--- src/rtl/ps2_scancode_decoder_pkg.sv ---
// ps2_pkg: Set-2 scan code constants, decoder state and event types (Pause ROM under PS2_DECODE_PAUSE_EN)
package ps2_pkg;
  localparam logic [7:0] PS2_EXT = 8'hE0;
  localparam logic [7:0] PS2_BRK = 8'hF0;
  localparam logic [7:0] PS2_PAUSE = 8'hE1;
  localparam logic [7:0] PS2_OVR0 = 8'h00;
  localparam logic [7:0] PS2_OVR1 = 8'hFF;
  typedef enum logic [2:0] {
    IDLE, EXT, BRK, EXT_BRK
`ifdef PS2_DECODE_PAUSE_EN
    , PAUSE
`endif
  } state_t;
  typedef struct packed {
    logic [7:0] code;
    logic brk;
    logic ext;
    logic pause;
  } ps2_event_t;
`ifdef PS2_DECODE_PAUSE_EN
  // bytes that must follow the leading E1 of the Pause make sequence
  localparam logic [0:6][7:0] PS2_PAUSE_SEQ = {8'h14, 8'h77, 8'hE1, 8'hF0, 8'h14, 8'hF0, 8'h77};
`endif
  function automatic logic is_prefix(input logic [7:0] b);
    return b == PS2_EXT || b == PS2_BRK;
  endfunction
endpackage

--- src/rtl/ps2_scancode_decoder_if.sv ---
// ps2_scancode_decoder_if: receiver byte stream in, key event valid/ready stream out
interface ps2_scancode_decoder_if;
  logic [7:0] rx_data;
  logic rx_ready;
  logic rx_valid;
  logic ev_valid;
  logic ev_ready;
  logic [7:0] ev_code;
  logic ev_break;
  logic ev_ext;
  logic ev_pause;
  modport master (
    input rx_data, rx_ready, rx_valid, ev_ready,
    output ev_valid, ev_code, ev_break, ev_ext, ev_pause
  );
  modport slave (
    output rx_data, rx_ready, rx_valid, ev_ready,
    input ev_valid, ev_code, ev_break, ev_ext, ev_pause
  );
endinterface

--- src/rtl/ps2_scancode_decoder_fifo.sv ---
// ps2_event_fifo: first-word-fall-through FIFO of key events with flush and occupancy
module ps2_event_fifo
  import ps2_pkg::*;
#(
  parameter int DEPTH = 8,
  localparam int AW = $clog2(DEPTH),
  localparam int LW = AW + 1
) (
  input logic clk,
  input logic rst_n,
  input logic flush,
  input logic push,
  input logic pop,
  input ps2_event_t din,
  output ps2_event_t head,
  output logic full,
  output logic empty,
  output logic [AW:0] level
);
  ps2_event_t mem [DEPTH];
  logic [AW-1:0] wp, rp;
  logic wr, rd;
  assign full = level == LW'(DEPTH);
  assign empty = level == '0;
  assign rd = pop & ~empty & ~flush;
  // a pop frees the slot a same-cycle push into a full FIFO needs
  assign wr = push & (~full | rd) & ~flush;
  assign head = empty ? '0 : mem[rp];
  always_ff @(posedge clk or negedge rst_n)
    if (!rst_n) begin
      wp <= '0;
      rp <= '0;
      level <= '0;
    end else if (flush) begin
      wp <= '0;
      rp <= '0;
      level <= '0;
    end else begin
      wp <= wp + AW'(wr);
      rp <= rp + AW'(rd);
      level <= level + LW'(wr) - LW'(rd);
    end
  always_ff @(posedge clk)
    if (wr) mem[wp] <= din;
endmodule

--- src/rtl/ps2_scancode_decoder.sv ---
// ps2_scancode_decoder: Set-2 scan codes to key events; Pause sequence decode under PS2_DECODE_PAUSE_EN
module ps2_scancode_decoder
  import ps2_pkg::*;
#(
  parameter int FIFO_DEPTH = 8,
  parameter int ERR_W = 8
) (
  input logic clk,
  input logic rst_n,
  ps2_scancode_decoder_if.master bus,
  input logic flush,
  input logic ovf_clr,
  output logic [$clog2(FIFO_DEPTH):0] fifo_level,
  output logic ovf,
  output logic [ERR_W-1:0] err_count
);
  state_t st, st_n;
  logic prev, stb, vld, push, err, full, empty, drop;
  logic [7:0] dat;
  ps2_event_t ev, head;
`ifdef PS2_DECODE_PAUSE_EN
  logic [2:0] idx, idx_n;
  always_ff @(posedge clk or negedge rst_n)
    if (!rst_n) idx <= '0;
    else idx <= idx_n;
`endif
  // bytes are registered with the edge strobe, so decode runs one cycle after rx_ready rises
  always_ff @(posedge clk or negedge rst_n)
    if (!rst_n) begin
      prev <= 1'b0;
      stb <= 1'b0;
      vld <= 1'b0;
      dat <= '0;
      st <= IDLE;
      err_count <= '0;
      ovf <= 1'b0;
    end else begin
      prev <= bus.rx_ready;
      stb <= bus.rx_ready & ~prev;
      vld <= bus.rx_valid;
      dat <= bus.rx_data;
      st <= st_n;
      err_count <= err_count + ERR_W'(err & ~&err_count);
      ovf <= drop | (ovf & ~ovf_clr);
    end
  always_comb begin
    st_n = st;
    push = 1'b0;
    err = 1'b0;
    ev = '{code: dat, default: '0};
`ifdef PS2_DECODE_PAUSE_EN
    idx_n = idx;
`endif
    if (stb) begin
      if (!vld || dat == PS2_OVR0 || dat == PS2_OVR1) begin
        st_n = IDLE;
        err = 1'b1;
      end else
        case (st)
          IDLE:
            if (dat == PS2_EXT) st_n = EXT;
            else if (dat == PS2_BRK) st_n = BRK;
`ifdef PS2_DECODE_PAUSE_EN
            else if (dat == PS2_PAUSE) begin
              st_n = PAUSE;
              idx_n = '0;
            end
`endif
            else push = 1'b1;
          EXT:
            if (dat == PS2_BRK) st_n = EXT_BRK;
            else if (dat != PS2_EXT) begin
              push = 1'b1;
              ev.ext = 1'b1;
              st_n = IDLE;
            end
          BRK, EXT_BRK: begin
            st_n = IDLE;
            err = is_prefix(dat);
            push = ~is_prefix(dat);
            ev.brk = 1'b1;
            ev.ext = st == EXT_BRK;
          end
`ifdef PS2_DECODE_PAUSE_EN
          PAUSE:
            if (dat != PS2_PAUSE_SEQ[idx]) begin
              err = 1'b1;
              st_n = IDLE;
            end else if (idx == 3'd6) begin
              push = 1'b1;
              ev.pause = 1'b1;
              st_n = IDLE;
            end else idx_n = idx + 3'd1;
`endif
          default: st_n = IDLE;
        endcase
    end
    if (flush) begin
      st_n = IDLE;
      push = 1'b0;
      err = 1'b0;
    end
  end
  assign drop = push & full & ~bus.ev_ready;
  ps2_event_fifo #(.DEPTH(FIFO_DEPTH)) u_fifo (
    .clk(clk),
    .rst_n(rst_n),
    .flush(flush),
    .push(push),
    .pop(bus.ev_ready),
    .din(ev),
    .head(head),
    .full(full),
    .empty(empty),
    .level(fifo_level)
  );
  assign bus.ev_valid = ~empty;
  assign bus.ev_code = head.code;
  assign bus.ev_break = head.brk;
  assign bus.ev_ext = head.ext;
`ifdef PS2_DECODE_PAUSE_EN
  assign bus.ev_pause = head.pause;
`else
  logic unused_pause;
  assign unused_pause = head.pause;
  assign bus.ev_pause = 1'b0;
`endif
endmodule

--- src/flat_wrapper.sv ---
// flat-port wrapper written by rule: the top's interface ports become plain ports
module ps2_scancode_decoder_flat import ps2_pkg::*;
#(
  parameter int FIFO_DEPTH = 8,
  parameter int ERR_W = 8
)
  (clk, rst_n, flush, ovf_clr, fifo_level, ovf, err_count, bus_rx_data, bus_rx_ready, bus_rx_valid, bus_ev_ready, bus_ev_valid, bus_ev_code, bus_ev_break, bus_ev_ext, bus_ev_pause);
  ps2_scancode_decoder_if bus_i ();
  input logic clk;
  input logic rst_n;
  input logic flush;
  input logic ovf_clr;
  output logic [$clog2(FIFO_DEPTH):0] fifo_level;
  output logic ovf;
  output logic [ERR_W-1:0] err_count;
  input wire logic [$bits(bus_i.rx_data)-1:0] bus_rx_data;
  input wire logic [$bits(bus_i.rx_ready)-1:0] bus_rx_ready;
  input wire logic [$bits(bus_i.rx_valid)-1:0] bus_rx_valid;
  input wire logic [$bits(bus_i.ev_ready)-1:0] bus_ev_ready;
  output wire logic [$bits(bus_i.ev_valid)-1:0] bus_ev_valid;
  output wire logic [$bits(bus_i.ev_code)-1:0] bus_ev_code;
  output wire logic [$bits(bus_i.ev_break)-1:0] bus_ev_break;
  output wire logic [$bits(bus_i.ev_ext)-1:0] bus_ev_ext;
  output wire logic [$bits(bus_i.ev_pause)-1:0] bus_ev_pause;
  assign bus_i.rx_data = bus_rx_data;
  assign bus_i.rx_ready = bus_rx_ready;
  assign bus_i.rx_valid = bus_rx_valid;
  assign bus_i.ev_ready = bus_ev_ready;
  assign bus_ev_valid = bus_i.ev_valid;
  assign bus_ev_code = bus_i.ev_code;
  assign bus_ev_break = bus_i.ev_break;
  assign bus_ev_ext = bus_i.ev_ext;
  assign bus_ev_pause = bus_i.ev_pause;
  ps2_scancode_decoder #(.FIFO_DEPTH(FIFO_DEPTH), .ERR_W(ERR_W)) u_core (.clk(clk), .rst_n(rst_n), .bus(bus_i), .flush(flush), .ovf_clr(ovf_clr), .fifo_level(fifo_level), .ovf(ovf), .err_count(err_count));
endmodule
--- config.mk ---
export PLATFORM = asap7
export DESIGN_NAME = ps2_scancode_decoder_flat
export DESIGN_NICKNAME = d
export VERILOG_FILES = /design/src/rtl/ps2_scancode_decoder_pkg.sv /design/src/rtl/ps2_scancode_decoder_if.sv /design/src/rtl/ps2_scancode_decoder_fifo.sv /design/src/rtl/ps2_scancode_decoder.sv /design/src/flat_wrapper.sv
export SDC_FILE = /design/constraint.sdc
export NUM_CORES = 1
export LEC_CHECK = 0
export BUFFER_PORTS_ARGS = -buffer_cell BUFx2_ASAP7_75t_R
export CAP_MARGIN = 30
export CORE_MARGIN = 1
export CORE_UTILIZATION = 36
export CORNER = WC
export DETAILED_ROUTE_END_ITERATION = 12
export HOLD_SLACK_MARGIN = 3.0
export PLACE_DENSITY_LB_ADDON = 0.05
export SLEW_MARGIN = 5
export SYNTH_ARGS = -nofsm -noshare
export SYNTH_HDL_FRONTEND = slang
export SYNTH_SLANG_ARGS = --single-unit
--- constraint.sdc ---
# times in ps, capacitances in fF
create_clock -name clk -period 684 [get_ports clk]
set_input_delay 34.2 -clock clk [delete_from_list [all_inputs] [get_ports clk]]
set_output_delay 34.2 -clock clk [all_outputs]
set_load 1 [all_outputs]
==> metrics.cfg, run 1 <==
[timing]
period_needed_ps=622
max_freq_mhz=1610
worstMarginPinSlew_ps=236
slew_headroom=0.262
hold_viol=0
clock_skew_ps=8.10
drv_slew=0
rsz0062_at_grt=false
timing.final.crit_share=0.909
setup_violations=0
layout_setup_ws_ps=62.2
holdWs_ps=7.50
setup_tns_ps=0

[clocking]
clock_latency_ps=100
cts.sinks=112
cts_tree=done
post-cts-setup-buffer-count=0
htreeDepth=3
path_clk_slew_ps=47
cts_root_buffer=BUFx4
clockBufferDepth=2
cts_buffers=9

[power_and_ir_drop]
power.density_nw_per_um2=3770
p_leak_nw=1060
irDropWorstVdd_mv=1.21

[layout]
syn_to_final_growth_pct=10.0
antenna_cells=0
nFillCells=1145
final_nets=727
drive_gt1_frac=0.328
final_util=0.402

[placed_design]
port_buffers=38
post-place-ws_ps=66.9
place_hpwl_um=1270
gp_congestion=0.530

[grt]
grt_util_all_layers=0.0766
grt_pass1_wl_um=2880
grt_overflow=0
grt_max_degree=53
grt_pass1_vias=5120

[detailed_routing]
wirelength_um=1880
drtIter0Drc=111
firstDrtPassIters=4
vias_per_cell=6.97
wl_per_cell_um=2.27
vias=5769
ant_nets=0
drc=0

[synthesis]
synth.avg_cell_area_um2=0.136
synth.area.top_cells=DFFHQNx1, DFFASRHQNx1, AOI21x1
async_flop_share=0.286
yosysSeqAreaShare=0.421
synthFlopType=DFFHQNx1
yosys_warnings=1
syn_inst=618
ys_types=40
netlist.top_cell.by_area=DFFHQNx1
ys_seq_elements=112
yosys.area.top_type_share=0.277
synth_area_um2=84.2

[setup_path]
endpoint_kind=flip-flop
startpoint=u_core.dat[3]
r2r_slack_ps=62
worstPathMaxFanout=9
path_class=flip-flop to flip-flop
arrival_ps=700
reg2reg_to=u_core.u_fifo.level[2]
r2r_cells=9
cp-start-kind=flip-flop
r2r-start=u_core.dat[3]
required_ps=763

[floorplanning]
num_io_pins=40
dieArea_um2=299
num_rows=56
initial_core_util=0.366
core_area_um2=230
die_width_um=17.3
die_y_um=17.3

[worst_hold_path]
hold_start=flush
hold-path-endpoint=u_core.u_fifo.wp[2]
hold_path.class=input pin to flip-flop
hold_depth=4

[status]
outcome=finished clean

[flow_run]
drv_cap=0

per-layer routing:
layer / global-route usage / share of wire / vias to the layer above / wire, um
M3: 0.156 / 0.50 / 237 / 940
M2: 0.183 / 0.43 / 3256 / 804
M4: 0.0229 / 0.062 / 18 / 117
M1: - / - / 2258 / -
M6: 0 / 0 / 0 / 0
M5: 0.0108 / 0.0090 / 0 / 17
M7: 0 / 0 / - / 0
registers in the layout, summed over array words and instances (netlist names):
signal               flops
u_core.vld               1
u_core.u_fifo.level      4
u_core.err_count         8
u_core.st                2
u_core.u_fifo.mem       80
u_core.ovf               1
u_core.dat               8
u_core.u_fifo.rp         3
u_core.u_fifo.wp         3
u_core.prev              1
u_core.stb               1
stage by stage:
step | total power [mW] | std cells | area [um^2]
floorplan | 0.246 | 649 | 85.5
global placement | 0.269 | 763 | 87.3
detailed placement | 0.270 | 763 | 87.3
CTS | 0.352 | 823 | 92.3
global route | 0.363 | 828 | 92.6
finish | 0.349 | 828 | 92.6
worst max-delay path: stages (launching register included):
cell and delay [ps]:
DFFASRHQNx1 125, AND4x1 104, AO21x2 59, OR3x1 61, AOI22x1 32, OR2x2 46, FAx1 36, XNOR2x2 66
XNOR2x2 43, AND2x2 28
Yosys cell counts (2+ instances only):
library cell and instances:
AOI21x1 76, OA21x2 35, BUFx6f 5, XNOR2x2 7, OAI21x1 15, DFFASRHQNx1 32, AND3x1 55, AO32x1 2
OR3x1 36, NOR2x1 5, OR5x1 4, XNOR2x1 2, NAND2x1 52, AND5x1 2, INVx1 64, BUFx5 2
OR4x1 7, OR2x2 7, BUFx12f 5, AND4x1 6, AO21x1 5, NOR2x2 4, OR4x2 2, DFFHQNx1 80
AND2x2 12, BUFx2 40, OA211x2 43
repair_timing:
action,4_1_cts,5_1_grt
hold buffers,44,5
hold endpoints to repair,48,5
endpoints found under the setup margin,0,0
gates resized for setup,0,0
worst max path at each step:
stage                                   to  slack, ps
finish              u_core.u_fifo.level[2]         62
global route        u_core.u_fifo.level[2]         45
CTS                 u_core.u_fifo.level[2]         63
detailed placement  u_core.u_fifo.level[2]         67
global placement    u_core.u_fifo.level[2]         72
floorplan           u_core.u_fifo.level[2]        103
power by group:
part / internal [mW] / switching [mW] / leakage (nW)
clock network: 0.0342 / 0.0487 / 29.1
logic: 0.0509 / 0.0490 / 698
registers: 0.154 / 0.0118 / 335
area by class of cell:
| cell class | count | area [um^2] | area share |
|---|---|---|---|
| Clock buffer | 15 | 1.65 | 0.0178 |
| Inverter | 64 | 2.80 | 0.0302 |
| Clock inverter | 1 | 0.0729 | 0.000787 |
| Multi-Input combinational cell | 385 | 40.1 | 0.432 |
| Sequential cell | 112 | 35.5 | 0.383 |
| Timing Repair Buffer | 106 | 7.89 | 0.0851 |
| Tap cell | 112 | 3.27 | 0.0353 |
| Tie cell | 33 | 1.44 | 0.0156 |
cell usage in the layout, fill, tap and decap left out, types with 4 or more instances in the layout:
cell type and n:
OA211x2 43, OAI21x1 15, DFFASRHQNx1 32, AO21x1 5
NAND2x1 52, DFFHQNx1 80, NOR2x2 4, AND2x2 12
NOR2x1 5, TIEHIx1 32, XNOR2x2 7, BUFx2 105
AND4x1 6, AND3x1 55, OA21x2 35, OR4x1 7
OR2x2 7, BUFx4 9, OR3x1 36, OR5x1 4
INVx1 64, AOI21x1 76
cell families after synthesis:
family	share of synthesized area
compound gates	0.244
simple gates	0.213
fa+ha+maj	0.00242
xor+xnor	0.0175
other cells	0.00104
flops	0.421
buf+inv	0.102
Note: power is estimated with default switching activity, not from simulation.
==> inputs of run 2 (changes only) <==
--- a/config.mk
+++ b/config.mk
@@ -8,7 +8,7 @@
 export BUFFER_PORTS_ARGS = -buffer_cell BUFx2_ASAP7_75t_R
 export CAP_MARGIN = 30
 export CORE_MARGIN = 1
-export CORE_UTILIZATION = 36
+export CORE_UTILIZATION = 50
 export CORNER = WC
 export DETAILED_ROUTE_END_ITERATION = 12
 export HOLD_SLACK_MARGIN = 3.0
==> metrics.cfg, run 2 (synthesis gave the netlist of run 1 again) <==
[layout]
largest_register=u_core.u_fifo.mem
final_util=0.565
ff_latch_area_um2=35.5
multi_input_area_um2=40.1
syn_to_final_growth_pct=9.98
nFillCells=912
drive_gt1_frac=0.330
most-common-layout-cells=BUFx2, DFFHQNx1, AOI21x1
largestRegisters=u_core.u_fifo.mem (80), u_core.dat (8), u_core.err_count (8)
antenna_cells=0
fin_area_um2=92.6
largest_reg_flops=80
final_common_cell=BUFx2
final_nets=729

[power_and_ir_drop]
p_leak_nw=1060
power.density_nw_per_um2=3770
irDropWorstVdd_mv=1.24

[setup_path]
endpoint_kind=flip-flop
required_ps=760
r2r_cells=9
cp-start-kind=flip-flop
path_class=flip-flop to flip-flop
r2r_slack_ps=46
worstPathMaxFanout=9
arrival_ps=715

[timing]
period_needed_ps=638
layout_setup_ws_ps=45.6
slew_headroom=0.295
rsz0062_at_grt=false
max_freq_mhz=1570
worstMarginPinSlew_ps=226
setup_tns_ps=0
drv_slew=0
setup_violations=0
hold_viol=0
timing.final.crit_share=0.933
clock_skew_ps=10.0

[clocking]
post-cts-setup-buffer-count=0
hold_buffers=47
clock_latency_ps=104
cts_root_buffer=BUFx4
cts.sinks=112
htreeDepth=3
cts_resized=0
cts_buffers=9
cts_tree=done
clockBufferDepth=2
path_clk_slew_ps=56

[floorplanning]
core_area_um2=164
dieArea_um2=224
num_rows=47
num_io_pins=40
initial_core_util=0.514
die_y_um=15.0
die_width_um=15.0

[detailed_routing]
wl_m2_um=719
drc=0
routed-wl-m3_um=886
vias=5923
vias_per_cell=7.29
wl_per_cell_um=2.17
firstDrtPassIters=2
ant_nets=0
wirelength_um=1760
drtIter0Drc=135
highest-signal-layer=M5
dr_wl_m4_um=125

[flow_run]
drv_cap=0

[placed_design]
place_hpwl_um=1220
post-place-ws_ps=60.0
port_buffers=38
gp_congestion=0.558
place_area_um2=86.9

[grt]
grt_overflow=0
grt_pass1_vias=5313
grt_max_degree=45
grt_pass1_wl_um=2740
grt_util_all_layers=0.0967

[status]
outcome=finished clean

[worst_hold_path]
hold_path.class=input pin to asynchronous set/reset pin

run 2: through the flow:
step	hold slack, ps	instances	total power [mW]
after floorplan	5.95	649	0.246
after global placement	41.3	746	0.269
after detailed placement	41.1	746	0.270
after CTS	3.08	809	0.350
after global routing	6.40	812	0.360
final	8.66	812	0.349
run 2: layer usage:
layer / up-vias / global-route usage
M1: 2261 / -
M2: 3323 / 0.222
M3: 301 / 0.200
M4: 38 / 0.0273
M5: 0 / 0.0193
M6: 0 / 0
M7: - / 0
run 2: report_power, final:
part,internal (mW),switching (mW)
clock,0.0250,0.0565
sequential,0.154,0.0124
combinational,0.0516,0.0485
run 2: worst max-delay path, cell delays in order, from the launching register on:
cell	delay, ps
DFFASRHQNx1	128
AND4x1	108
AO21x2	60
OR3x1	60
AOI22x1	32
OR2x2	45
FAx1	37
XNOR2x2	66
XNOR2x2	43
AND2x2	28
run 2: final cells by class:
type | instances | share of cell area
clock buffers | 9 | 0.00992
repair buffers | 108 | 0.0865
multi-input cells | 385 | 0.433
flip-flops and latches | 112 | 0.383
clock inverters | 7 | 0.0124
tie cells | 33 | 0.0156
inverters | 64 | 0.0302
well taps | 94 | 0.0296
run 2: path summary, 6_finish.rpt:
path                                    startpoint                      end
setup / recovery                     u_core.dat[3]   u_core.u_fifo.level[2]
hold / removal                               rst_n      u_core.err_count[5]
setup reg to reg                     u_core.dat[3]   u_core.u_fifo.level[2]
hold reg to reg            u_core.u_fifo.mem[5][0]  u_core.u_fifo.mem[5][0]
max in group asynchronous                    rst_n      u_core.u_fifo.rp[1]
min in group clk                             flush             u_core.st[0]
==> inputs of run 3 (changes only) <==
--- a/config.mk
+++ b/config.mk
@@ -5,6 +5,7 @@
 export SDC_FILE = /design/constraint.sdc
 export NUM_CORES = 1
 export LEC_CHECK = 0
+export ABC_CLOCK_PERIOD_IN_PS = 770
 export BUFFER_PORTS_ARGS = -buffer_cell BUFx2_ASAP7_75t_R
 export CAP_MARGIN = 30
 export CORE_MARGIN = 1
==> constraint.sdc (replaced) <==
# times in ps, capacitances in fF
create_clock -name clk -period 770 [get_ports clk]
set_input_delay 38.5 -clock clk [delete_from_list [all_inputs] [get_ports clk]]
set_output_delay 38.5 -clock clk [all_outputs]
set_load 1 [all_outputs]
==> metrics.cfg, run 3 (synthesis gave the netlist of run 1 again) <==
[layout]
multi_input_area_um2=40.1
instances_no_fill=795
antenna_cells=0
final_common_cell=BUFx2
nFillCells=906
ff_latch_area_um2=35.5
syn_to_final_growth_pct=8.19
fin_area_um2=91.1
most-common-layout-cells=BUFx2, DFFHQNx1, AOI21x1
final_util=0.556
largest_reg_flops=80
largestRegisters=u_core.u_fifo.mem (80), u_core.dat (8), u_core.err_count (8)
largest_register=u_core.u_fifo.mem
final_nets=712
drive_gt1_frac=0.314

[floorplanning]
die_y_um=15.0
dieArea_um2=224
num_rows=47
num_io_pins=40
initial_core_util=0.514
die_width_um=15.0
core_area_um2=164

[detailed_routing]
drc=0
routed-wl-m3_um=887
vias=5761
wl_per_cell_um=2.19
wl_m2_um=716
ant_nets=0
dr_wl_m4_um=106
vias_per_cell=7.25
drtIter0Drc=170
firstDrtPassIters=4
wirelength_um=1740

[timing]
period_needed_ps=649
timing.final.crit_share=0.843
holdWs_ps=6.51
hold_viol=0
rsz0062_at_grt=false
drv_slew=0
setup_tns_ps=0
worstMarginPinSlew_ps=247
layout_setup_ws_ps=121
clock_skew_ps=8.78
setup_violations=0
slew_headroom=0.228
max_freq_mhz=1540

[clocking]
cts_tree=done
clock_latency_ps=100
clockBufferDepth=2
htreeDepth=3
post-cts-setup-buffer-count=0
cts_root_buffer=BUFx4
cts.sinks=112
path_clk_slew_ps=51
cts_buffers=9

[setup_path]
worst-path-buf-inv=0
endpoint_kind=flip-flop
crit_path_cell_trace=NOR3x1 > AO21x1 > OR3x1 > AOI22x1 > OR2x2 > FAx1 > XNOR2x2 > XNOR2x2 > AND2x2
arrival_ps=724
cp-start-kind=flip-flop
path_class=flip-flop to flip-flop
required_ps=845
worstPathMaxFanout=11
critical-path-top-delay-family=simple AND/OR/NAND/NOR gates
cpMostUsedCell=XNOR2x2
slowest_delay_ps=168
crit_slowest_cell=DFFASRHQNx1

[placed_design]
place_hpwl_um=1180
gp_congestion=0.570
place_inst=737
place_area_um2=86.3
port_buffers=38
post-place-ws_ps=131

[power_and_ir_drop]
power_uw=303
power.density_nw_per_um2=3320
irDropWorstVdd_mv=1.20
p_leak_nw=1040

[flow_run]
drv_cap=0

[grt]
grt_max_degree=83
grt_overflow=0
grt_util_all_layers=0.0963
grt_pass1_vias=5266
grt_pass1_wl_um=2730

[status]
outcome=finished clean

[worst_hold_path]
hold_path.class=input pin to flip-flop

-- run 3: cell types whose count changed in the layout (fill, tap and decap cells not counted) --
cell / delta
INVx6: -2
INVx5: +1
CKINVDCx8: -1
BUFx3: -2
BUFx6f: +1
BUFx2: -14
-- run 3: worst reg2reg max path: stages (launching register included) --
cell and delay, ps:
DFFASRHQNx1 168, NOR3x1 89, AO21x1 58, OR3x1 77, AOI22x1 43, OR2x2 41
FAx1 28, XNOR2x2 49, XNOR2x2 43, AND2x2 28
-- run 3: layout make-up --
class                   instances  area share
well taps                      94      0.0301
multi-input cells             385       0.440
tie cells                      33      0.0158
inverters                      64      0.0307
clock buffers                  11      0.0117
repair buffers                 91      0.0748
flip-flops and latches        112       0.389
clock inverters                 5     0.00768
-- run 3: worst paths after layout --
kind / cells after the start / slack (ps) / end / from
min: 4 / 7 / u_core.u_fifo.wp[2] / flush
max in group asynchronous: 3 / 700 / u_core.dat[1] / rst_n
min reg2reg: 1 / 76 / u_core.u_fifo.mem[7][0] / u_core.u_fifo.mem[7][0]
max: 9 / 121 / u_core.u_fifo.level[2] / u_core.dat[5]
min in group asynchronous: 3 / 13 / u_core.err_count[5] / rst_n
max reg2reg: 9 / 121 / u_core.u_fifo.level[2] / u_core.dat[5]
-- run 3: power breakdown --
part / switching [mW] / total, mW / internal [mW]
Combinational: 0.0436 / 0.0879 / 0.0436
Sequential: 0.00960 / 0.146 / 0.136
Clock: 0.0463 / 0.0683 / 0.0220
-- run 3: layer usage --
metal / part of all wire / up-vias / track usage
M1: - / 2228 / -
M4: 0.061 / 37 / 0.0250
M6: 0 / 0 / 0
M3: 0.51 / 223 / 0.199
M5: 0.018 / 0 / 0.0178
M7: 0 / - / 0
M2: 0.41 / 3273 / 0.226
-- run 3: what timing repair did --
action                                 CTS  global route
endpoints found under the hold margin   47             4
hold buffers                            38             4
resized for setup                        0             0
